`config.mk`:
```
export PLATFORM = asap7
export DESIGN_NAME = gen_chk_trafico
export DESIGN_NICKNAME = d
export VERILOG_FILES = /design/src/rtl/gen_chk_pkg.sv /design/src/rtl/gen_chk_trafico_lane.sv /design/src/rtl/gen_chk_trafico.sv
export SDC_FILE = /design/constraint.sdc
export NUM_CORES = 1
export LEC_CHECK = 0
export ABC_AREA = 1
export BUFFER_PORTS_ARGS = -buffer_cell BUFx2_ASAP7_75t_R
export CAP_MARGIN = 40
export CORE_MARGIN = 1.2
export CORE_UTILIZATION = 48
export CORNER = WC
export CTS_BUF_LIST = BUFx16f_ASAP7_75t_R
export CTS_CLUSTER_DIAMETER = 15
export CTS_CLUSTER_SIZE = 20
export DETAILED_ROUTE_END_ITERATION = 12
export MAX_ROUTING_LAYER = M5
export PLACE_DENSITY = 0.68
export SKIP_CTS_REPAIR_TIMING = 1
export SKIP_LAST_GASP = 1
export SYNTH_ARGS = -nofsm -noshare
export SYNTH_HDL_FRONTEND = slang
export SYNTH_SLANG_ARGS = --single-unit
```
`constraint.sdc`:
```
# times in ps, capacitances in fF
create_clock -name clk -period 2780 [get_ports clk]
set_input_delay 695 -clock clk [delete_from_list [all_inputs] [get_ports clk]]
set_output_delay 695 -clock clk [all_outputs]
set_load 5 [all_outputs]
```
`src/rtl/gen_chk_pkg.sv`:
```
// Shared types and helpers for the gen_chk_trafico traffic generator/checker.
// Word layout is {dest, src, seq} with dest at the MSBs.
package gen_chk_pkg;

    typedef enum logic [1:0] {
        ST_IDLE,
        ST_RUN,
        ST_DRAIN,
        ST_DONE
    } state_t;

    // Idle drain cycles tolerated before a run is declared stuck.
    localparam int TIMEOUT_DEF = 255;

    function automatic int calc_log2n(input int n);
        return $clog2(n);
    endfunction

    function automatic int calc_seq_w(input int data_w, input int n);
        return data_w - 2 * $clog2(n);
    endfunction

    // Fields are passed zero-extended to 32 bits; callers truncate the result to DATA_W.
    function automatic logic [31:0] pack_word(input int log2n, input int seq_w,
                                              input logic [31:0] dest,
                                              input logic [31:0] src,
                                              input logic [31:0] seq);
        logic [31:0] seq_mask;
        seq_mask = (32'd1 << seq_w) - 32'd1;
        return (dest << (log2n + seq_w)) | (src << seq_w) | (seq & seq_mask);
    endfunction

    function automatic logic [31:0] word_dest(input logic [31:0] w, input int log2n, input int seq_w);
        return (w >> (log2n + seq_w)) & ((32'd1 << log2n) - 32'd1);
    endfunction

    function automatic logic [31:0] word_src(input logic [31:0] w, input int log2n, input int seq_w);
        return (w >> seq_w) & ((32'd1 << log2n) - 32'd1);
    endfunction

    function automatic logic [31:0] word_seq(input logic [31:0] w, input int seq_w);
        return w & ((32'd1 << seq_w) - 32'd1);
    endfunction

endpackage

```
`src/rtl/gen_chk_trafico_lane.sv`:
```
// One generator lane: walks the destination list, keeps a sequence number per
// destination and emits registered push strobes honouring almost_full.
module gen_chk_lane
    import gen_chk_pkg::*;
#(
    parameter int N_CH   = 4,
    parameter int DATA_W = 10,
    parameter int CNT_W  = 8,
    parameter int SRC    = 0
)(
    input  logic                          clk,
    input  logic                          reset,
    input  logic                          load,
    input  logic                          run,
    input  logic                          mode,
    input  logic [calc_log2n(N_CH)-1:0]   dest_sel,
    input  logic [CNT_W-1:0]              wpp,
    input  logic                          almost_full,
    input  logic                          gate,
    output logic                          push,
    output logic [DATA_W-1:0]             data_in,
    output logic                          finished
);
    localparam int LOG2N = calc_log2n(N_CH);
    localparam int SEQ_W = calc_seq_w(DATA_W, N_CH);

    logic [LOG2N-1:0] dest_reg;
    logic [LOG2N-1:0] dest_cur;
    logic [CNT_W-1:0] cnt_reg;
    logic [SEQ_W-1:0] seq_reg [N_CH];
    logic             fin_reg;
    logic             fire;
    logic             last_word;

    // Single mode pins the destination; all-pairs walks dest_reg upward.
    assign dest_cur  = mode ? dest_sel : dest_reg;
    assign fire      = run && !fin_reg && !almost_full && gate;
    assign last_word = (cnt_reg == wpp - 1'b1);
    assign finished  = fin_reg;

    // Push register, destination iterator and per-destination sequence table.
    always_ff @(posedge clk or posedge reset) begin
        if (reset) begin
            push     <= 1'b0;
            data_in  <= '0;
            dest_reg <= '0;
            cnt_reg  <= '0;
            fin_reg  <= 1'b0;
            for (int i = 0; i < N_CH; i++) seq_reg[i] <= '0;
        end else if (load) begin
            push     <= 1'b0;
            dest_reg <= '0;
            cnt_reg  <= '0;
            fin_reg  <= 1'b0;
            for (int i = 0; i < N_CH; i++) seq_reg[i] <= '0;
        end else begin
            push <= fire;
            if (fire) begin
                data_in <= DATA_W'(pack_word(LOG2N, SEQ_W, 32'(dest_cur), 32'(SRC),
                                             32'(seq_reg[dest_cur])));
                seq_reg[dest_cur] <= seq_reg[dest_cur] + 1'b1;
                if (last_word) begin
                    cnt_reg <= '0;
                    if (mode || dest_reg == LOG2N'(N_CH - 1)) fin_reg <= 1'b1;
                    else dest_reg <= dest_reg + 1'b1;
                end else begin
                    cnt_reg <= cnt_reg + 1'b1;
                end
            end
        end
    end

endmodule

```
`src/rtl/gen_chk_trafico.sv`:
```
// Traffic generator/checker for the N-channel FIFO/arbiter switch.
// Build option: define GEN_CHK_RANDOM_EN to throttle push/pop with a 16-bit LFSR.
module gen_chk_trafico
    import gen_chk_pkg::*;
#(
    parameter int N_CH    = 4,
    parameter int DATA_W  = 10,
    parameter int CNT_W   = 8,
    parameter int TIMEOUT = TIMEOUT_DEF
)(
    input  logic                                    clk,
    input  logic                                    reset,
    input  logic                                    start,
    input  logic                                    mode,
    input  logic [calc_log2n(N_CH)-1:0]             dest_sel,
    input  logic [CNT_W-1:0]                        words_per_pair,
    input  logic [N_CH-1:0]                         almost_full,
    output logic [N_CH-1:0]                         push,
    output logic [N_CH*DATA_W-1:0]                  data_in,
    input  logic [N_CH-1:0]                         empty,
    output logic [N_CH-1:0]                         pop,
    input  logic [N_CH*DATA_W-1:0]                  data_out,
    output logic                                    busy,
    output logic                                    done,
    output logic                                    error,
    output logic [7:0]                              err_cnt,
    output logic [N_CH*(CNT_W+calc_log2n(N_CH))-1:0] rx_cnt
);
    localparam int LOG2N = calc_log2n(N_CH);
    localparam int SEQ_W = calc_seq_w(DATA_W, N_CH);
    localparam int RX_W  = CNT_W + LOG2N;
    localparam int TOT_W = CNT_W + 2 * LOG2N;
    localparam int TO_W  = $clog2(TIMEOUT + 1);

    state_t            state_reg, state_next;
    logic              mode_reg;
    logic [LOG2N-1:0]  dest_sel_reg;
    logic [CNT_W-1:0]  wpp_reg;
    logic              load;
    logic              run;
    logic              active;
    logic              to_hit;
    logic [N_CH-1:0]   lane_fin;
    logic [N_CH-1:0]   push_gate;
    logic [N_CH-1:0]   pop_gate;
    logic [N_CH-1:0]   hit;
    logic [N_CH-1:0]   got;
    logic [TOT_W-1:0]  total_reg, target, got_cnt;
    logic [TO_W-1:0]   to_reg;
    logic [7:0]        err_cnt_reg, err_next, hit_cnt;
    logic [8:0]        err_sum;
    logic              error_reg;

    assign run    = (state_reg == ST_RUN);
    assign active = (state_reg == ST_RUN) || (state_reg == ST_DRAIN);
    assign busy   = active;
    assign done   = (state_reg == ST_DONE);
    assign error  = error_reg;
    assign err_cnt = err_cnt_reg;
    assign target = mode_reg ? (TOT_W'(wpp_reg) << LOG2N) : (TOT_W'(wpp_reg) << (2 * LOG2N));

`ifdef GEN_CHK_RANDOM_EN
    logic [15:0] lfsr_reg;

    // Free-running maximal-length LFSR used only to throttle strobes.
    always_ff @(posedge clk or posedge reset) begin
        if (reset) lfsr_reg <= 16'hACE1;
        else       lfsr_reg <= {lfsr_reg[14:0], lfsr_reg[15] ^ lfsr_reg[13] ^ lfsr_reg[12] ^ lfsr_reg[10]};
    end

    assign pop_gate  = lfsr_reg[N_CH-1:0];
    assign push_gate = lfsr_reg[2*N_CH-1:N_CH];
`else
    assign pop_gate  = '1;
    assign push_gate = '1;
`endif

    // Next-state logic; a start with zero words completes immediately.
    always_comb begin
        state_next = state_reg;
        load       = 1'b0;
        to_hit     = 1'b0;
        case (state_reg)
            ST_IDLE, ST_DONE: begin
                if (start) begin
                    load       = 1'b1;
                    state_next = (words_per_pair == '0) ? ST_DONE : ST_RUN;
                end
            end
            ST_RUN: begin
                if (&lane_fin) state_next = ST_DRAIN;
            end
            ST_DRAIN: begin
                if (total_reg == target) begin
                    state_next = ST_DONE;
                end else if (to_reg == TO_W'(TIMEOUT) && !(|pop)) begin
                    to_hit     = 1'b1;
                    state_next = ST_DONE;
                end
            end
            default: state_next = ST_IDLE;
        endcase
    end

    // Per-cycle tallies of received words and detected errors.
    always_comb begin
        hit_cnt = '0;
        got_cnt = '0;
        for (int i = 0; i < N_CH; i++) begin
            hit_cnt = hit_cnt + 8'(hit[i]);
            got_cnt = got_cnt + TOT_W'(got[i]);
        end
        hit_cnt  = hit_cnt + 8'(to_hit);
        err_sum  = {1'b0, err_cnt_reg} + {1'b0, hit_cnt};
        err_next = err_sum[8] ? 8'hFF : err_sum[7:0];
    end

    // State register and run configuration captured at start.
    always_ff @(posedge clk or posedge reset) begin
        if (reset) begin
            state_reg    <= ST_IDLE;
            mode_reg     <= 1'b0;
            dest_sel_reg <= '0;
            wpp_reg      <= '0;
        end else begin
            state_reg <= state_next;
            if (load) begin
                mode_reg     <= mode;
                dest_sel_reg <= dest_sel;
                wpp_reg      <= words_per_pair;
            end
        end
    end

    // Sticky error, saturating error count, received total and drain watchdog.
    always_ff @(posedge clk or posedge reset) begin
        if (reset) begin
            error_reg   <= 1'b0;
            err_cnt_reg <= '0;
            total_reg   <= '0;
            to_reg      <= '0;
        end else if (load) begin
            error_reg   <= 1'b0;
            err_cnt_reg <= '0;
            total_reg   <= '0;
            to_reg      <= '0;
        end else begin
            err_cnt_reg <= err_next;
            if ((|hit) || to_hit) error_reg <= 1'b1;
            total_reg <= total_reg + got_cnt;
            if (state_reg == ST_DRAIN && !(|pop)) to_reg <= to_reg + 1'b1;
            else                                  to_reg <= '0;
        end
    end

    for (genvar gi = 0; gi < N_CH; gi++) begin : g_lane
        gen_chk_lane #(
            .N_CH   (N_CH),
            .DATA_W (DATA_W),
            .CNT_W  (CNT_W),
            .SRC    (gi)
        ) u_lane (
            .clk         (clk),
            .reset       (reset),
            .load        (load),
            .run         (run),
            .mode        (mode_reg),
            .dest_sel    (dest_sel_reg),
            .wpp         (wpp_reg),
            .almost_full (almost_full[gi]),
            .gate        (push_gate[gi]),
            .push        (push[gi]),
            .data_in     (data_in[gi*DATA_W +: DATA_W]),
            .finished    (lane_fin[gi])
        );
    end

    for (genvar gi = 0; gi < N_CH; gi++) begin : g_chk
        logic              rd_reg;
        logic [RX_W-1:0]   rx_reg;
        logic [SEQ_W-1:0]  exp_reg [N_CH];
        logic [DATA_W-1:0] word;
        logic [LOG2N-1:0]  w_dest;
        logic [LOG2N-1:0]  w_src;
        logic [SEQ_W-1:0]  w_seq;

        assign word   = data_out[gi*DATA_W +: DATA_W];
        assign w_dest = LOG2N'(word_dest(32'(word), LOG2N, SEQ_W));
        assign w_src  = LOG2N'(word_src(32'(word), LOG2N, SEQ_W));
        assign w_seq  = SEQ_W'(word_seq(32'(word), SEQ_W));

        assign pop[gi] = active && !empty[gi] && pop_gate[gi];
        assign got[gi] = rd_reg;
        assign hit[gi] = rd_reg && ((w_dest != LOG2N'(gi)) || (w_seq != exp_reg[w_src]));
        assign rx_cnt[gi*RX_W +: RX_W] = rx_reg;

        // Word popped last cycle is checked now; expectation follows what arrived.
        always_ff @(posedge clk or posedge reset) begin
            if (reset) begin
                rd_reg <= 1'b0;
                rx_reg <= '0;
                for (int i = 0; i < N_CH; i++) exp_reg[i] <= '0;
            end else if (load) begin
                rd_reg <= 1'b0;
                rx_reg <= '0;
                for (int i = 0; i < N_CH; i++) exp_reg[i] <= '0;
            end else begin
                rd_reg <= pop[gi];
                if (rd_reg) begin
                    exp_reg[w_src] <= w_seq + 1'b1;
                    rx_reg         <= rx_reg + 1'b1;
                end
            end
        end
    end

endmodule

```
==> flow_summary.yaml, run 1 <==
cells_and_area:
  stdcell_area_um2: 341
  antenna-diode-count: 0
  finalCoreUtilization: 0.545
  final_net_count: 2709
  nFillCells: 3213
  fraction_of_layout_instances_using_a_drive_strength_above_1: 0.186
  syn_to_final_growth_pct: 11.4
min_path:
  whs_path_depth: 1
  hp-start: "g_lane[1].u_lane.data_in[6]$_DFFE_PP0P_"
  hp-class: "flip-flop to flip-flop"
critical_path:
  r2r-start: "mode_reg$_DFFE_PP0P_"
  path_class: "primary input to flip-flop"
  crit_arrival_ps: 1607
  critPathMaxFanout: 8
  nature_of_the_critical_path_endpoint: "flip-flop"
  rr_worst_depth: 18
  setup.worst_path.start: "data_out[16]"
  worstSetupStartpointType: "primary input"
  required_ps: 2840
placement:
  buffer_ports.inserted: 156
  finalWeightedCongestion: 0.623
  dp_hpwl_um: 4340
  post-place-ws_ps: 1136
  detailed_place.area_um2: 333
clock_tree:
  root_buffer: "BUFx16f"
  clkSinkCount: 361
  tritoncts_clock_tree: "done"
  htree_num_levels: 1
  numCtsBuffers: 22
  longest_clk_path_bufs: 3
  path_clk_slew_ps: 21
  worstSkewPairLatency_ps: 106
power_and_ir_drop:
  static_leak_nw: 3180
  power_density_nw_per_um2: 1330
  total_power_mw: 0.453
  vdd_ir_drop_max_mv: 0.686
sta:
  max_clock_skew_ps: 11.5
  finalWorstSetupSlack_ps: 1233
  finalSetupTns_ps: 0
  setup_viol: 0
  tightestPinTransition_ps: 269
  hold_vio_cnt_final: 0
  drv_slew: 0
  fmax_mhz: 646
  post-route-min-period_ps: 1547
  timing.slew.headroom: 0.159
  setup_repair_after_global_routing_missed_its_margin: "no"
  share_of_the_clock_period_used_by_the_worst_path_after_layout: 0.557
detailed_routing:
  vias: 19925
  first_iter_violations: 462
  vias_per_instance: 6.94
  drtAntennaViolNets: 0
  routed_wl_um: 5880
  average_wire_per_cell_in_the_routed_design_um: 2.05
  drt_pass1_iterations: 4
  drc_errors: 0
floorplan:
  coreArea_um2: 625
  chipWidth_um: 27.6
  dieArea_um2: 764
  rows: 92
  io-pin-count: 161
  initial_utilization: 0.489
  die-height_um: 27.6
synth:
  synthDominantCellAreaShare: 0.447
  synth_commonest_cells: "INVx1 (460), DFFASRHQNx1 (361), NOR2x1 (193), NAND2x1 (161), AO22x1 (129)"
  postSynthCellCount: 2189
  avg_inst_size_synth_um2: 0.140
  post-synth-top-count-cell: "INVx1"
  yosys.cell_types.count: 45
  synth.yosys.seq_area_share: 0.447
  synth-main-ff-cell: "DFFASRHQNx1"
  synth-async-reset-ratio: 1.00
  postSynthRegisterBits: 361
  post_synth_main_area_contributors: "DFFASRHQNx1 (45%), INVx1 (6.6%), AO22x1 (5.5%), NOR2x1 (5.5%), NAND2x1 (4.6%)"
  mapped_cell_area_um2: 306
  synthesis.yosys.warnings: 1
  synthDominantAreaCellType: "DFFASRHQNx1"
grt:
  globalRoute.totalOverflow: 0
  maximum_number_of_pins_on_one_net_before_global_route_repair: 83
  grt_first_pass_wirelength_um: 9420
  vias_in_the_first_global_route: 18517
  globalRouteTotalUtil: 0.120
run_status:
  run_status: "finished clean"
flow_run:
  maxCapViolations: 0
critical path, cell delays in order:
cell and delay [ps]:
BUFx2 31, INVx1 23, NOR2x1 59, AOI22x1 34, NAND2x1 32, AOI21x1 25, OA22x2 44, NAND2x1 21
NOR2x1 19, AOI21x1 35, INVx1 36, FAx1 101, FAx1 150, INVx1 44, AND2x2 41, INVx1 19
FAx1 45, AO21x1 43, AND4x1 43, XOR2x2 44, AOI21x1 16
cell usage in the layout, fill, tap and decap left out, types with 27 or more instances in the layout:
cell type	count
AND2x2	71
AND3x1	76
AO21x1	90
AO22x1	129
AO32x1	48
AOI21x1	52
AOI22x1	32
BUFx2	163
DFFASRHQNx1	361
INVx1	459
NAND2x1	161
NOR2x1	193
OA21x2	51
OAI21x1	64
OAI22x1	43
TIEHIx1	361
XNOR2x2	27
XOR2x2	82
where the power goes:
part	internal, mW	switching [mW]	total [mW]
Clock	0.0450	0.0409	0.0860
Combinational	0.0845	0.145	0.232
Sequential	0.118	0.0174	0.136
Total	0.247	0.203	0.453
cells by family after synthesis:
group           after synthesis  synth area share
compound gates              525             0.205
xor+xnor                    116            0.0611
fa+ha+maj                     6           0.00400
buf+inv                     578            0.0961
flops                       361             0.447
other cells                   2          0.000286
simple gates                601             0.186
per-layer routing:
metal	track usage	routed length [um]
M7	-	0
M6	-	0
M5	0.0161	155
M4	0.0179	498
M3	0.186	2890
M2	0.230	2340
stage by stage:
step	hold slack [ps]	std cells
global placement	81.4	2848
finish	81.6	2873
CTS	82.1	2873
global route	85.2	2873
floorplan	78.1	2552
detailed placement	81.4	2848
worst paths after layout:
kind	endpoint	slack, ps
min	g_lane[1].u_lane.data_in[6]$_DFFE_PP0P_	82
max	err_cnt[6]$_DFF_PP0_	1233
max reg2reg	err_cnt[6]$_DFF_PP0_	1619
max in group asynchronous	g_lane[3].u_lane.cnt_reg[4]$_DFFE_PP0P_	1758
min reg2reg	g_lane[1].u_lane.data_in[6]$_DFFE_PP0P_	82
min in group asynchronous	g_chk[0].exp_reg[4]$_DFFE_PP0P_	645
final cells by class:
| class | instances | area, um^2 | share of cell area |
|---|---|---|---|
| Multi-Input combinational cell | 1248 | 140 | 0.410 |
| Timing Repair Buffer | 169 | 12.6 | 0.0368 |
| Clock inverter | 2 | 0.452 | 0.00133 |
| Clock buffer | 23 | 7.38 | 0.0217 |
| Inverter | 474 | 21.1 | 0.0621 |
| Tie cell | 365 | 16.0 | 0.0469 |
| Sequential cell | 361 | 137 | 0.402 |
| Tap cell | 231 | 6.74 | 0.0198 |
Power figures use the tool's default switching activity.
==> inputs of run 2 (changes only) <==
Clock period 2780 ps to 1550 ps, I/O delays scaled along.
==> flow_summary.yaml, run 2 (synthesis results as in run 1) <==
critical_path:
  crit_slowest_cell: "FAx1"
  worst_path_dominant_cell_family: "adder cells"
  nature_of_the_critical_path_endpoint: "flip-flop"
  required_ps: 1611
  critical-path-top-cell-by-count: "INVx1"
  crit_chain: "BUFx2, INVx1, NOR2x1, AOI22x1, INVx1, OR3x1, OA22x2, AND3x1, AOI21x1, INVx1, FAx1, FAx1, INVx1, AND2x2, INVx1, FAx1, AO21x1, AND4x1, XOR2x2, AOI21x1"
  worst-path-buf-inv: 6
  crit_arrival_ps: 1278
  critPathMaxFanout: 8
  path_class: "primary input to flip-flop"
  critPathMaxStageDelay_ps: 145
  worstSetupStartpointType: "primary input"
detailed_routing:
  routed_wl_um: 5880
  vias: 19828
  drtAntennaViolNets: 0
  first_iter_violations: 591
  average_wire_per_cell_in_the_routed_design_um: 2.05
  drt_pass1_iterations: 4
  drc_errors: 0
  vias_per_instance: 6.90
cells_and_area:
  finish.cell_count_without_fillers: 2872
  layout_commonest_cell: "INVx1"
  finalCoreUtilization: 0.545
  antenna-diode-count: 0
  stdcell_area_um2: 341
  syn_to_final_growth_pct: 11.4
  final_net_count: 2708
  highest_count_cells_in_the_layout_ignoring_fill_and_taps: "INVx1 (459), DFFASRHQNx1 (361), TIEHIx1 (361)"
  fraction_of_layout_instances_using_a_drive_strength_above_1: 0.186
flow_run:
  maxCapViolations: 0
clock_tree:
  tritoncts_clock_tree: "done"
  clkSinkCount: 361
  worstSkewPairLatency_ps: 107
  root_buffer: "BUFx16f"
  numCtsBuffers: 22
  path_clk_slew_ps: 20
  longest_clk_path_bufs: 3
  htree_num_levels: 1
power_and_ir_drop:
  vdd_ir_drop_max_mv: 0.912
  static_leak_nw: 3180
  power_density_nw_per_um2: 2370
  total_power_mw: 0.807
grt:
  globalRoute.totalOverflow: 0
  grt_first_pass_wirelength_um: 9410
  vias_in_the_first_global_route: 18633
  maximum_number_of_pins_on_one_net_before_global_route_repair: 75
  globalRouteTotalUtil: 0.119
floorplan:
  rows: 92
  coreArea_um2: 625
  chipWidth_um: 27.6
  initial_utilization: 0.489
  io-pin-count: 161
  die-height_um: 27.6
  dieArea_um2: 764
sta:
  fmax_mhz: 821
  drv_slew: 0
  setup_repair_after_global_routing_missed_its_margin: "no"
  max_clock_skew_ps: 12.3
  worst_hold_check_slack_ps: 81.9
  post-route-min-period_ps: 1218
  share_of_the_clock_period_used_by_the_worst_path_after_layout: 0.786
  tightestPinTransition_ps: 243
  timing.slew.headroom: 0.241
  finalSetupTns_ps: 0
  finalWorstSetupSlack_ps: 332
  setup_viol: 0
  hold_vio_cnt_final: 0
min_path:
  hp-class: "flip-flop to flip-flop"
run_status:
  run_status: "finished clean"
placement:
  finalWeightedCongestion: 0.643
  post-place-ws_ps: 227
  dpl.cell_count: 2847
  buffer_ports.inserted: 156
  dp_hpwl_um: 4360
  detailed_place.area_um2: 333
[run 2: layout make-up]
cell class	count	area, um^2
inverters	474	21.2
clock buffers	22	7.06
clock inverters	3	0.831
well taps	231	6.74
multi-input cells	1248	140
flip-flops and latches	361	137
repair buffers	168	12.5
tie cells	365	16.0
fillers	3229	284
[run 2: final timing paths]
| path | start | end | depth (start not counted) | slack (ps) |
|---|---|---|---|---|
| max in group asynchronous | reset | g_lane[3].u_lane.seq_reg[4]$_DFFE_PP0P_ | 4 | 867 |
| worst min register to register | g_lane[2].u_lane.data_in[7]$_DFFE_PP0P_ | g_lane[2].u_lane.data_in[7]$_DFFE_PP0P_ | 1 | 82 |
| min in group asynchronous | reset | g_lane[0].u_lane.data_in[3]$_DFFE_PP0P_ | 2 | 313 |
| worst min-delay path | g_lane[2].u_lane.data_in[7]$_DFFE_PP0P_ | g_lane[2].u_lane.data_in[7]$_DFFE_PP0P_ | 1 | 82 |
| worst max register to register | mode_reg$_DFFE_PP0P_ | err_cnt[6]$_DFF_PP0_ | 17 | 533 |
| worst max-delay path | data_out[16] | err_cnt[6]$_DFF_PP0_ | 20 | 332 |
[run 2: worst reg2reg max path: stages (launching register included)]
cell	delay (ps)
DFFASRHQNx1	87
BUFx2	102
NOR2x1	49
XOR2x2	56
AND4x1	45
AND4x1	46
AOI21x1	28
NAND2x1	33
FAx1	91
FAx1	145
INVx1	42
AND2x2	40
INVx1	18
FAx1	44
AO21x1	44
AND4x1	44
XOR2x2	44
AOI21x1	17
[run 2: metal layers]
layer  wire (um)  global-route usage  vias to the layer above
M7             0                   -                        -
M1             -                   -                     7489
M6             0                   -                        0
M3          2920               0.188                      962
M2          2300               0.225                    11247
M5           141              0.0157                        0
M4           514              0.0195                      130
[run 2: power by group]
part	switching (mW)	internal, mW	leakage, nW	total (mW)
sequential	0.0295	0.211	689	0.241
clock	0.0736	0.0779	165	0.152
combinational	0.261	0.151	2330	0.414
total	0.364	0.440	3180	0.807
==> inputs of run 3 (changes only) <==
Settings changed: PLACE_DENSITY 0.68 to 0.7.
Clock period 1550 ps to 1000 ps, I/O delays scaled along.
==> flow_summary.yaml, run 3 (synthesis results as in run 1) <==
power_and_ir_drop:
  power_density_nw_per_um2: 3690
  power.net_switching_mw: 0.568
  static_leak_nw: 3240
  power.sequential.fraction: 0.293
  power.share.combinational: 0.518
  switching_share: 0.449
  p_int_mw: 0.695
  vdd_ir_drop_max_mv: 1.75
  p_clk_frac: 0.188
sta:
  drv_slew: 0
  max_clock_skew_ps: 11.9
  hold_vio_cnt_final: 0
  fmax_mhz: 1030
  timing.slew.headroom: 0.205
  share_of_the_clock_period_used_by_the_worst_path_after_layout: 0.973
  tightestPinTransition_ps: 255
  post-route-min-period_ps: 973
  finalSetupTns_ps: 0
  setup_viol: 0
cells_and_area:
  combined_area_of_the_multi_input_logic_cells_um2: 140
  syn_to_final_growth_pct: 12.3
  finish.cell_count_without_fillers: 2900
  antenna-diode-count: 0
  stdcell_area_um2: 344
  highest_count_cells_in_the_layout_ignoring_fill_and_taps: "INVx1 (454), DFFASRHQNx1 (361), TIEHIx1 (361)"
  sequential_cell_area_um2: 137
  layout_commonest_cell: "INVx1"
  final_net_count: 2736
  nFillCells: 3197
  fraction_of_layout_instances_using_a_drive_strength_above_1: 0.197
clock_tree:
  tritoncts_clock_tree: "done"
  htree_num_levels: 1
  root_buffer: "BUFx16f"
  numCtsBuffers: 22
  longest_clk_path_bufs: 3
  path_clk_slew_ps: 21
  clkSinkCount: 361
  worstSkewPairLatency_ps: 107
placement:
  dp_hpwl_um: 4370
  finalWeightedCongestion: 0.656
  buffer_ports.inserted: 156
  dpl.cell_count: 2872
  detailed_place.area_um2: 335
run_status:
  run_status: "finished clean"
detailed_routing:
  drt-m2-wl_um: 2290
  wl_m4_um: 592
  drtAntennaViolNets: 0
  routed-wl-m3_um: 2880
  vias: 20254
  drt_pass1_iterations: 4
  first_iter_violations: 475
  vias_per_instance: 6.98
  drc_errors: 0
  routed_wl_um: 5910
  average_wire_per_cell_in_the_routed_design_um: 2.04
grt:
  grt_first_pass_wirelength_um: 9490
  maximum_number_of_pins_on_one_net_before_global_route_repair: 90
  globalRouteTotalUtil: 0.120
  vias_in_the_first_global_route: 18706
  globalRoute.totalOverflow: 0
critical_path:
  critPathMaxStageDelay_ps: 87
  required_ps: 1061
  crit_chain: "BUFx6f, INVx11, NOR2x2, AOI22x1, NAND2x1, AOI21x1, OA22x2, NAND2x1, NOR2x1, AOI21x1, INVx2, FAx1, BUFx3, FAx1, BUFx3, INVx1, AND2x2, INVx2, FAx1, AO21x1, AND4x1, XOR2x2, AOI21x1"
  setup.worst_path.start: "data_out[16]"
  crit_arrival_ps: 1034
  r2r-start: "state_reg[1]$_DFFE_PP0P_"
  critPathMaxFanout: 7
  nature_of_the_critical_path_endpoint: "flip-flop"
  path_class: "primary input to flip-flop"
  worstSetupStartpointType: "primary input"
  crit_slowest_cell: "FAx1"
min_path:
  hp-class: "flip-flop to flip-flop"
  hp-start: "g_lane[3].u_lane.data_in[7]$_DFFE_PP0P_"
floorplan:
  coreArea_um2: 625
  dieArea_um2: 764
  io-pin-count: 161
  chipWidth_um: 27.6
  initial_utilization: 0.489
  die-height_um: 27.6
  rows: 92
flow_run:
  maxCapViolations: 0
run 3: cell count changes in the layout (fill, tap and decap cells not counted), sizes merged:
cell	delta
BUF	+29
CKINVDC	-1
run 3: worst paths after layout:
| path | to | slack [ps] | cells after the start |
|---|---|---|---|
| setup / recovery | err_cnt[6]$_DFF_PP0_ | 27 | 23 |
| hold / removal | g_lane[3].u_lane.data_in[7]$_DFFE_PP0P_ | 82 | 1 |
| setup reg to reg | err_cnt[6]$_DFF_PP0_ | 75 | 20 |
| hold reg to reg | g_lane[3].u_lane.data_in[7]$_DFFE_PP0P_ | 82 | 1 |
| max in group asynchronous | g_chk[3].rx_reg[5]$_DFFE_PP0P_ | 578 | 3 |
| min in group asynchronous | g_lane[0].u_lane.seq_reg[19]$_DFFE_PP0P_ | 180 | 2 |
run 3: cell type report:
type                            count  area share
Clock buffer                       23      0.0215
Clock inverter                      2     0.00132
Inverter                          474      0.0628
Multi-Input combinational cell   1248       0.407
Sequential cell                   361       0.398
Tap cell                          231      0.0196
Tie cell                          365      0.0465
Timing Repair Buffer              196      0.0429
run 3: layer usage:
| metal | share of wire | vias up | track usage |
|---|---|---|---|
| M6 | 0 | 0 | - |
| M3 | 0.49 | 1118 | 0.186 |
| M5 | 0.026 | 0 | 0.0153 |
| M1 | - | 7545 | - |
| M7 | 0 | - | - |
| M2 | 0.39 | 11464 | 0.228 |
| M4 | 0.10 | 127 | 0.0229 |
run 3: critical path: cells and delay by family:
kind                     cells  cell delay (ps)
AND/OR/NAND/NOR              6              176
buffers and inverters        7              174
adder cells (fa/ha/maj)      3              197
XOR/XNOR                     1               44
AO/OA/AOI/OAI                6              187
run 3: stage by stage:
stage,total power [mW],util,hold WS (ps),setup slack [ps]
after floorplan,0.940,-,78.1,-17.3
after global placement,1.02,0.536,81.3,-109
after detailed placement,1.03,0.536,81.8,-121
after CTS,1.27,0.549,82.5,-11.0
after global routing,1.32,0.550,83.5,-2.92
final,1.27,0.550,82.2,27.3
run 3: power groups by stage:
stage                     Combinational [mW]  Sequential [mW]  Clock [mW]
final                                  0.657            0.372       0.239
after global placement                 0.645            0.376           0
after CTS                              0.655            0.372       0.242
after floorplan                        0.571            0.369           0
after detailed placement               0.653            0.376           0
after global routing                   0.690            0.376       0.252
